### config.mk
export PLATFORM = ihp-sg13g2
export DESIGN_NAME = spi_byte_rx
export DESIGN_NICKNAME = d
export VERILOG_FILES = /design/src/rtl/spi_byte_rx.sv
export SDC_FILE = /design/constraint.sdc
export NUM_CORES = 1
export LEC_CHECK = 0
export BUFFER_PORTS_ARGS = -buffer_cell sg13g2_buf_4
export CAP_MARGIN = 20
export CORE_MARGIN = 22
export CORE_UTILIZATION = 45
export CTS_BUF_LIST = sg13g2_buf_16
export CTS_CLUSTER_SIZE = 4
export DETAILED_ROUTE_END_ITERATION = 6
export PLACE_DENSITY = 0.67
export SLEW_MARGIN = 0
export SYNTH_ARGS = -nofsm -noshare
export SYNTH_HDL_FRONTEND = slang
export SYNTH_SLANG_ARGS = --single-unit
### constraint.sdc
create_clock -name clk -period 2.45 [get_ports clk]
set_clock_uncertainty 0.05 [all_clocks]
set_input_delay 0.49 -clock clk [delete_from_list [all_inputs] [get_ports clk]]
set_output_delay 0.49 -clock clk [all_outputs]
set_load 0.005 [all_outputs]
### src/rtl/spi_byte_rx.sv
// spi_byte_rx: mode-0 SPI slave receiver; synchronises the pads into clk,
// deserialises MSB-first words and shifts a status word back on miso.
module spi_byte_rx #(
  parameter int DATA_W      = 8,
  parameter int SYNC_STAGES = 2,
  parameter int CNT_W       = 4
) (
  input  logic              clk,
  input  logic              rst,
  input  logic              sck,
  input  logic              mosi,
  input  logic              ss,
  output logic              miso,
  input  logic [DATA_W-1:0] tx_data,
  output logic [DATA_W-1:0] rx_data,
  output logic              rx_valid,
  output logic [CNT_W-1:0]  byte_cnt,
  output logic              busy,
  output logic              frame_err
);
  localparam int BW = $clog2(DATA_W);
  typedef enum logic {IDLE, SHIFT} state_t;
  state_t state, state_nxt;
  logic [SYNC_STAGES-1:0] sck_sync, mosi_sync, ss_sync, warm;
  logic sck_s, mosi_s, ss_s, sck_d, ss_d, armed;
  logic sck_rise, sck_fall, ss_rise, ss_fall, start, last_bit;
  logic [BW-1:0] bit_cnt;
  logic [DATA_W-2:0] rx_shift;
  logic [DATA_W-1:0] tx_shift;
  assign sck_s    = sck_sync[SYNC_STAGES-1];
  assign mosi_s   = mosi_sync[SYNC_STAGES-1];
  assign ss_s     = ss_sync[SYNC_STAGES-1];
  assign sck_rise = sck_s & ~sck_d;
  assign sck_fall = ~sck_s & sck_d;
  assign ss_rise  = ss_s & ~ss_d;
  assign ss_fall  = ~ss_s & ss_d;
  // armed only once the chains carry real pad values and ss was seen high,
  // so a low ss at reset release cannot masquerade as a falling edge
  assign start    = ss_fall & armed;
  assign last_bit = bit_cnt == BW'(DATA_W - 1);
  always_ff @(posedge clk or negedge rst)
    if (!rst) begin
      sck_sync  <= '0;
      mosi_sync <= '0;
      ss_sync   <= '1;
      warm      <= '0;
      sck_d     <= 1'b0;
      ss_d      <= 1'b1;
      armed     <= 1'b0;
    end else begin
      sck_sync  <= {sck_sync[SYNC_STAGES-2:0], sck};
      mosi_sync <= {mosi_sync[SYNC_STAGES-2:0], mosi};
      ss_sync   <= {ss_sync[SYNC_STAGES-2:0], ss};
      warm      <= {warm[SYNC_STAGES-2:0], 1'b1};
      sck_d     <= sck_s;
      ss_d      <= ss_s;
      armed     <= armed | (warm[SYNC_STAGES-1] & ss_s);
    end
  always_ff @(posedge clk or negedge rst)
    if (!rst) state <= IDLE;
    else state <= state_nxt;
  always_comb begin
    state_nxt = state;
    if (state == IDLE && start) state_nxt = SHIFT;
    else if (state == SHIFT && ss_rise) state_nxt = IDLE;
  end
  always_comb begin
    busy = state == SHIFT;
    miso = busy & tx_shift[DATA_W-1];
  end
  always_ff @(posedge clk or negedge rst)
    if (!rst) begin
      rx_data   <= '0;
      rx_valid  <= 1'b0;
      byte_cnt  <= '0;
      frame_err <= 1'b0;
      bit_cnt   <= '0;
      rx_shift  <= '0;
      tx_shift  <= '0;
    end else begin
      rx_valid  <= 1'b0;
      frame_err <= 1'b0;
      if (state == IDLE) begin
        if (start) begin
          bit_cnt  <= '0;
          byte_cnt <= '0;
          tx_shift <= tx_data;
        end
      end else if (ss_rise) begin
        frame_err <= bit_cnt != '0;
        bit_cnt   <= '0;
      end else if (sck_rise) begin
        rx_shift <= {rx_shift[DATA_W-3:0], mosi_s};
        bit_cnt  <= last_bit ? '0 : bit_cnt + BW'(1);
        if (last_bit) begin
          rx_data  <= {rx_shift, mosi_s};
          rx_valid <= 1'b1;
          byte_cnt <= byte_cnt + CNT_W'(1);
          tx_shift <= tx_data;
        end
      end else if (sck_fall && bit_cnt != '0) begin
        // the fall right after a reload is skipped so the new MSB is not lost
        tx_shift <= {tx_shift[DATA_W-2:0], 1'b0};
      end
    end
endmodule

==> impl_metrics.toml, run 1 <==
[worst_setup_path]
rr_worst_depth = 5
cp.arrival_ps = 1600
worst_setup_path_start_kind = "register"
crit_type = "register to register"
regToRegSetupSlack_ps = 830
max_stage_delay_ps = 590
crit_path_max_fanout = 8
crit_start = "busy"
cp-endpoint = "tx_shift[7]"
worst_path_max_delay_cell = "a221oi_1"
worstPathCellList = "buf_1 > inv_1 > nor2_1 > a221oi_1 > mux2_1"
worstReg2RegStart = "busy"
cp.required_ps = 2440
rr_endpoint = "tx_shift[7]"
cp-end-kind = "register"

[sta]
maxSlewViolCount = 0
max-slew-margin-rel_pct = 71.4
worst_pin_slew_ps = 717
setup_tns_ps = 0
drv_fanout = 0
period_share_pct = 66.0
clock.fmax_mhz = 618
finalCriticalPeriod_ps = 1620
hold_viol_final = 0
finalSetupViolCount = 0
rsz0062_at_grt = "false"
whs_ps = 140

[placement]
dp_hpwl_um = 3620
gp_congestion = 0.492
portBuffers = 28

[floorplanning]
start_util_pct = 46.8
nWellTaps = 0
placementRows = 22
fp.dieH_um = 130
io_pins = 29
fp.coreArea_um2 = 7150
die_w_um = 130
dieArea_um2 = 16900

[yosys]
ys_ff_latch = 44
yosys.area.top_type = "dfrbpq_1"
syn_inst = 141
netlist_area_um2 = 3340
ys_top_cells_by_area = "dfrbpq_1, mux2_1, nor2_1, nand3_1, o21ai_1"
synth_top_area_share_pct = 64.5
ys.warnings.count = 1
syn_avg_cell_area_um2 = 23.7
synthDistinctLibCells = 26
synth-main-ff-cell = "dfrbpq_1"
syn-num-nets = 154
synth_seq_area_share_pct = 64.5

[power]
power_leakage_uw = 0.221
powerDensity_nw_per_um2 = 501
internal_power_uw = 1780
power.share.switching_pct = 15.2
combinationalPowerShare_pct = 8.1
pwr-share-seq_pct = 56.1
pwr-share-clk_pct = 35.7
p_switching_uw = 320
peakVddDrop_mv = 3.21

[detailed_routing]
drc = 0
antenna_left = 0
wl_metal3_um = 2170
viasPerCell = 6.03
wl_metal4_um = 76
drt-metal2-wl_um = 2520
wl_um = 4770
dr_total_vias = 1127
first_pass_iters = 4
drt_iter0_drc = 29
wl_per_cell_um = 25.5
routed.top_layer = "Metal4"

[clock_tree]
cts_root_buf = "buf_16"
clockBufferDepth = 2
clk_pin_slew_worst_paths_ps = 20
insertion_delay_ps = 160
holdBufCountCts = 0
cts_buffers = 9
tritoncts = "done"
clock_sinks = 44
htree_levels = 3
postCtsSetupBuffers = 0
cts-resized-gates = 0

[finish]
diodes = 0
drive_gt1_share_pct = 21.4
fillers = 353
multi_input_area_um2 = 1080
area_growth_pct = 25.6
final_util_pct = 58.7
register_area_um2 = 2160
nets = 198

[global_route]
track_usage_pct = 4.22
overflow = 0
grt_pass1_vias = 1270
grt_max_degree = 9
antenna_found_initial = 0
grt_pass1_wl_um = 7910

[outcome]
status = "completed"

[min_path]
worst_hold_path_type = "register to register"

[run]
maxCapViolations = 0
[power by group through the flow]
stage / Combinational (uW) / Clock, uW / Sequential, uW
2_1_floorplan: 127 / 0 / 1170
3_3_place_gp: 166 / 0 / 1190
3_5_place_dp: 171 / 0 / 1190
4_1_cts: 173 / 763 / 1180
5_1_grt: 188 / 787 / 1190
6_report: 171 / 751 / 1180
[through the flow]
stage	cell area [um2]	instances	total power [uW]	worst slack, ps
3_5_place_dp	3770	174	1360	854
4_1_cts	4200	187	2120	834
6_report	4200	187	2100	833
2_1_floorplan	3340	141	1300	1450
5_1_grt	4200	187	2170	720
3_3_place_gp	3770	174	1350	927
[area by class of cell]
cell class / count / area share, %
inverters: 8 / 1.04
clock buffers: 9 / 9.73
repair buffers: 38 / 11.5
clock inverters: 4 / 0.519
flip-flops and latches: 44 / 51.4
multi-input cells: 83 / 25.7
tie cells: 1 / 0.173
[Yosys cell counts (all sizes together), types with 3 or more instances]
master and instances:
nand3 5, dfrbpq 44, buf 5, nor2b 3, mux2 33, a21oi 4, inv 8, nor2 7
nand2b 3, nand2 4, o21ai 5, or2 4
[cell families (layout without fill, tap and decap cells)]
kind of cell | Yosys count | count (layout) | synth area share (%)
flops | 44 | 44 | 64.5
simple gates | 38 | 38 | 10.8
mux | 33 | 33 | 17.9
buf+inv | 13 | 59 | 2.99
compound gates | 12 | 12 | 3.58
other cells | 1 | 1 | 0.217
[registers in the layout, indices dropped and copies added (netlist names)]
name,flops
rx_data,8
tx_shift,8
rx_shift,7
byte_cnt,4
bit_cnt,3
mosi_sync,2
sck_sync,2
ss_sync,2
warm,2
armed,1
busy,1
frame_err,1
rx_valid,1
sck_d,1
ss_d,1
[per-layer routing]
metal	vias up	global-route usage [%]
Metal4	0	0
Metal2	500	10.1
Metal5	-	0
Metal3	18	7.13
Metal1	609	-
[worst max-delay path: cells and delay by family, from the launching register on]
family / cells / cell delay [ps]
compound gates: 1 / 590
buf+inv: 2 / 290
flops: 1 / 210
mux: 1 / 290
simple gates: 1 / 70
[worst min path at each step]
stage,start,to,slack [ps],cells past startpoint
finish,sck_sync[0],sck_sync[1],140,0
global route,mosi_sync[0],mosi_sync[1],150,0
CTS,sck_sync[0],sck_sync[1],140,0
detailed placement,sck_sync[0],sck_sync[1],130,0
global placement,sck_sync[0],sck_sync[1],130,0
floorplan,mosi_sync[0],mosi_sync[1],130,0
[cells in the final DEF, fill, tap and decap left out, types with 2 or more instances in the layout]
master,n
o21ai_1,5
nor2_1,7
nand3_1,5
nand3b_1,2
dfrbpq_1,44
mux2_1,33
buf_4,28
buf_1,9
and3_1,2
inv_1,12
nor2b_1,3
nand2_1,4
a21oi_1,4
nor3_1,2
nand2b_1,2
and2_1,2
or2_1,4
buf_16,9
Power figures use the tool's default switching activity.
==> run 2: changes to the inputs <==
--- a/config.mk
+++ b/config.mk
@@ -12,7 +12,7 @@
 export CTS_BUF_LIST = sg13g2_buf_16
 export CTS_CLUSTER_SIZE = 4
 export DETAILED_ROUTE_END_ITERATION = 6
-export PLACE_DENSITY = 0.67
+export PLACE_DENSITY = 0.7
 export SLEW_MARGIN = 0
 export SYNTH_ARGS = -nofsm -noshare
 export SYNTH_HDL_FRONTEND = slang
==> constraint.sdc (replaced) <==
create_clock -name clk -period 1.3 [get_ports clk]
set_clock_uncertainty 0.05 [all_clocks]
set_input_delay 0.26 -clock clk [delete_from_list [all_inputs] [get_ports clk]]
set_output_delay 0.26 -clock clk [all_outputs]
set_load 0.005 [all_outputs]
==> impl_metrics.toml, run 2 (same netlist as run 1, synthesis figures left out) <==
[floorplanning]
start_util_pct = 46.8
dieArea_um2 = 16900
fp.dieH_um = 130
nWellTaps = 0
placementRows = 22
fp.coreArea_um2 = 7150
io_pins = 29
die_w_um = 130

[finish]
diodes = 0
area_growth_pct = 26.7
top_regs = "rx_data x8, tx_shift x8, rx_shift x7"
layout_commonest_cell = "dfrbpq_1"
drive_gt1_share_pct = 23.6
nets = 202
final_cell_mix = "dfrbpq_1, mux2_1, buf_4, inv_1, buf_16"

[detailed_routing]
antenna_left = 0
wl_metal4_um = 29
viasPerCell = 5.92
wl_per_cell_um = 24.8
drt_iter0_drc = 40
drt-metal2-wl_um = 2550
drc = 0
dr_total_vias = 1131
wl_um = 4730
first_pass_iters = 3
wl_metal3_um = 2150

[power]
pwr-share-seq_pct = 56.1
powerDensity_nw_per_um2 = 938
combinationalPowerShare_pct = 8.2
power.share.switching_pct = 15.3
p_switching_uw = 609
peakVddDrop_mv = 4.94
pwr-share-clk_pct = 35.7
power_leakage_uw = 0.218
internal_power_uw = 3360

[clock_tree]
insertion_delay_ps = 160
tritoncts = "done"
clk_pin_slew_worst_paths_ps = 20
htree_levels = 3
clock_sinks = 44
cts_buffers = 9
clockBufferDepth = 2
cts_root_buf = "buf_16"
postCtsSetupBuffers = 0

[worst_setup_path]
critical-path-top-delay-family = "flip-flops"
max_stage_delay_ps = 240
cp-end-kind = "register"
crit_type = "register to register"
worst_setup_path_start_kind = "register"
worstPathCellList = "inv_1 > o21ai_1 > and3_1 > mux2_1"
crit_path_max_fanout = 7
worst_path_max_delay_cell = "dfrbpq_1"
cp.arrival_ps = 1140
cp.required_ps = 1290
worst-path-buf-inv = 1

[min_path]
worst_hold_path_type = "input port to register"

[sta]
setup_slack_ps = 151
hold_viol_final = 0
finalSetupViolCount = 0
max-slew-margin-rel_pct = 90.7
finalCriticalPeriod_ps = 1150
rsz0062_at_grt = "false"
maxSlewViolCount = 0
setup_tns_ps = 0
drv_fanout = 0
clock.fmax_mhz = 870
period_share_pct = 88.4
worst_pin_slew_ps = 234

[global_route]
grt_pass1_vias = 1268
overflow = 0
antenna_found_initial = 0
grt_max_degree = 9
grt_pass1_wl_um = 7820
track_usage_pct = 4.17

[placement]
dp_hpwl_um = 3610
gp_congestion = 0.496
pre_cts_ws_ps = 106
portBuffers = 28

[outcome]
status = "completed"

[run]
maxCapViolations = 0
-- run 2: changes by cell type in the layout (fill, tap and decap cells not counted) --
cell	before	now
buf_1	9	8
buf_2	1	6
-- run 2: worst paths after layout --
| kind | to | slack (ps) | startpoint | depth (start not counted) |
|---|---|---|---|---|
| worst max register to register | byte_cnt[1] | 150 | busy | 4 |
| worst min-delay path | mosi_sync[0] | 140 | mosi | 1 |
| worst min register to register | ss_sync[1] | 140 | ss_sync[0] | 0 |
| max in group asynchronous | bit_cnt[1] | 550 | rst | 3 |
| worst max-delay path | byte_cnt[1] | 150 | busy | 4 |
| min in group asynchronous | tx_shift[0] | 250 | rst | 1 |
-- run 2: routing by layer --
| layer | vias up | GRT usage [%] | part of all wire [%] |
|---|---|---|---|
| Metal5 | - | 0 | 0 |
| Metal4 | 0 | 0 | 0.61 |
| Metal3 | 6 | 6.85 | 45 |
| Metal2 | 500 | 10.2 | 54 |
| Metal1 | 625 | - | - |
-- run 2: layout make-up --
| type | instances | area [um2] |
|---|---|---|
| clock buffers | 9 | 408 |
| flip-flops and latches | 44 | 2160 |
| repair buffers | 42 | 519 |
| fillers | 350 | 2910 |
| clock inverters | 4 | 21.8 |
| multi-input cells | 83 | 1080 |
| tie cells | 1 | 7.26 |
| inverters | 8 | 43.5 |
-- run 2: metrics by stage --
step | instance area, um2 | utilization, % | power, uW | hold WS [ps] | cells
CTS | 4230 | 59.2 | 4000 | 128 | 191
global route | 4230 | 59.3 | 4090 | 114 | 191
finish | 4230 | 59.3 | 3970 | 136 | 191
detailed placement | 3800 | 53.2 | 2570 | 135 | 178
global placement | 3800 | 53.2 | 2550 | 135 | 178
floorplan | 3340 | - | 2450 | 134 | 141
-- run 2: timing repair --
item / 4_1_cts / 5_1_grt
resized for setup: 0 / 1
setup endpoints to repair: 0 / 3
hold buffers: 0 / 0
-- run 2: power groups by stage --
stage | sequential (uW) | clock (uW) | combinational, uW
floorplan | 2210 | 0 | 239
detailed placement | 2240 | 0 | 325
global placement | 2230 | 0 | 315
finish | 2230 | 1420 | 326
global route | 2250 | 1490 | 353
CTS | 2230 | 1440 | 328
==> run 3: changes to the inputs <==
--- a/config.mk
+++ b/config.mk
@@ -13,6 +13,7 @@
 export CTS_CLUSTER_SIZE = 4
 export DETAILED_ROUTE_END_ITERATION = 6
 export PLACE_DENSITY = 0.7
+export REMOVE_ABC_BUFFERS = 1
 export SLEW_MARGIN = 0
 export SYNTH_ARGS = -nofsm -noshare
 export SYNTH_HDL_FRONTEND = slang
==> impl_metrics.toml, run 3 (same netlist as run 1, synthesis figures left out) <==
[sta]
hold_viol_final = 0
maxSlewViolCount = 0
clock.fmax_mhz = 863
worst_pin_slew_ps = 231
period_share_pct = 89.2
drv_fanout = 0
max-slew-margin-rel_pct = 90.8
setup_tns_ps = 0
finalSetupViolCount = 0
rsz0062_at_grt = "false"
finalCriticalPeriod_ps = 1160
setup_slack_ps = 141

[global_route]
antenna_found_initial = 0
grt_max_degree = 9
grt_pass1_wl_um = 7730
track_usage_pct = 4.13
grt_pass1_vias = 1202
overflow = 0

[detailed_routing]
antenna_left = 0
drt_iter0_drc = 46
first_pass_iters = 4
dr_total_vias = 1149
wl_metal4_um = 53
wl_um = 4820
wl_metal3_um = 2140
wl_per_cell_um = 25.5
drc = 0
viasPerCell = 6.08
routed.top_layer = "Metal4"
drt-metal2-wl_um = 2630

[power]
powerDensity_nw_per_um2 = 941
power_leakage_uw = 0.224
internal_power_uw = 3360
combinationalPowerShare_pct = 8.2
p_switching_uw = 610
power.share.switching_pct = 15.4
p_total_uw = 3970
pwr-share-seq_pct = 56.1
peakVddDrop_mv = 6.52
pwr-share-clk_pct = 35.7

[min_path]
worst_hold_path_type = "input port to register"
hp-start = "sck"
min_delay_path_depth = 1
hold_end = "sck_sync[0]"

[floorplanning]
die_w_um = 130
nWellTaps = 0
fp.coreArea_um2 = 7150
dieArea_um2 = 16900
placementRows = 22
start_util_pct = 46.8
fp.dieH_um = 130
io_pins = 29

[worst_setup_path]
regToRegSetupSlack_ps = 140
worst_setup_path_start_kind = "register"
crit_path_max_fanout = 8
worst-path-buf-inv = 2
cp.required_ps = 1290
worstReg2RegStart = "busy"
worstPathCellList = "inv_1 > or4_1 > buf_2 > mux2_1"
critical-path-top-delay-family = "buffers and inverters"
max_stage_delay_ps = 270
rr_worst_depth = 4
cp-end-kind = "register"
rr_endpoint = "rx_data[1]"
worst_path_max_delay_cell = "or4_1"
cp.arrival_ps = 1150
crit_type = "register to register"

[finish]
drive_gt1_share_pct = 23.8
final_cell_mix = "dfrbpq_1, mux2_1, buf_4, inv_1, buf_16"
top_regs = "rx_data x8, tx_shift x8, rx_shift x7"
nets = 200
layout_commonest_cell = "dfrbpq_1"
final_util_pct = 59.1
fillers = 329
area_growth_pct = 26.3
finalInstanceArea_um2 = 4220
diodes = 0

[placement]
pre_cts_ws_ps = 90.6
placed_area_um2 = 3790
gp_congestion = 0.495
portBuffers = 28
dp_hpwl_um = 3690

[clock_tree]
insertion_delay_ps = 160
tritoncts = "done"
clock_sinks = 44
clk_pin_slew_worst_paths_ps = 20
htree_levels = 3
postCtsSetupBuffers = 0
cts_root_buf = "buf_16"
cts_buffers = 9
holdBufCountCts = 0
clockBufferDepth = 2

[outcome]
status = "completed"

[run]
maxCapViolations = 0
run 3: cell types whose count changed in the layout (fill, tap and decap cells not counted):
cell   delta
buf_1     -2
run 3: stage by stage:
stage | instances | hold slack [ps]
finish | 189 | 140
global route | 189 | 130
global placement | 176 | 134
detailed placement | 176 | 134
floorplan | 136 | 134
CTS | 189 | 131
run 3: cell type report:
class	count	area (um2)	share of cell area (%)
flip-flops and latches	44	2160	51.1
multi-input cells	83	1080	25.6
repair buffers	40	504	12.0
clock buffers	9	408	9.67
inverters	8	43.5	1.03
clock inverters	4	21.8	0.516
tie cells	1	7.26	0.172
run 3: metal layers:
layer / up-vias / track usage, %
Metal3: 16 / 6.36
Metal2: 517 / 10.7
Metal5: - / 0
Metal1: 616 / -
Metal4: 0 / 0
run 3: repair_timing:
item,in CTS,in global routing
resized for setup,0,1
endpoints found under the setup margin,0,1
endpoints found under the hold margin,0,0
run 3: worst max path at each step:
stage / start / endpoint / slack, ps / depth (start not counted)
floorplan: busy / tx_shift[0] / -10 / 4
finish: busy / rx_data[1] / 140 / 4
global route: busy / rx_data[1] / 60 / 4
detailed placement: busy / tx_shift[1] / 90 / 5
CTS: busy / tx_shift[2] / 90 / 5
global placement: ss_sync[1] / tx_shift[3] / 150 / 5
run 3: power by group through the flow:
stage	logic (uW)	clock network [uW]	registers [uW]
floorplan	227	0	2210
global placement	313	0	2240
detailed placement	328	0	2240
CTS	329	1430	2230
global route	356	1480	2250
finish	326	1420	2230
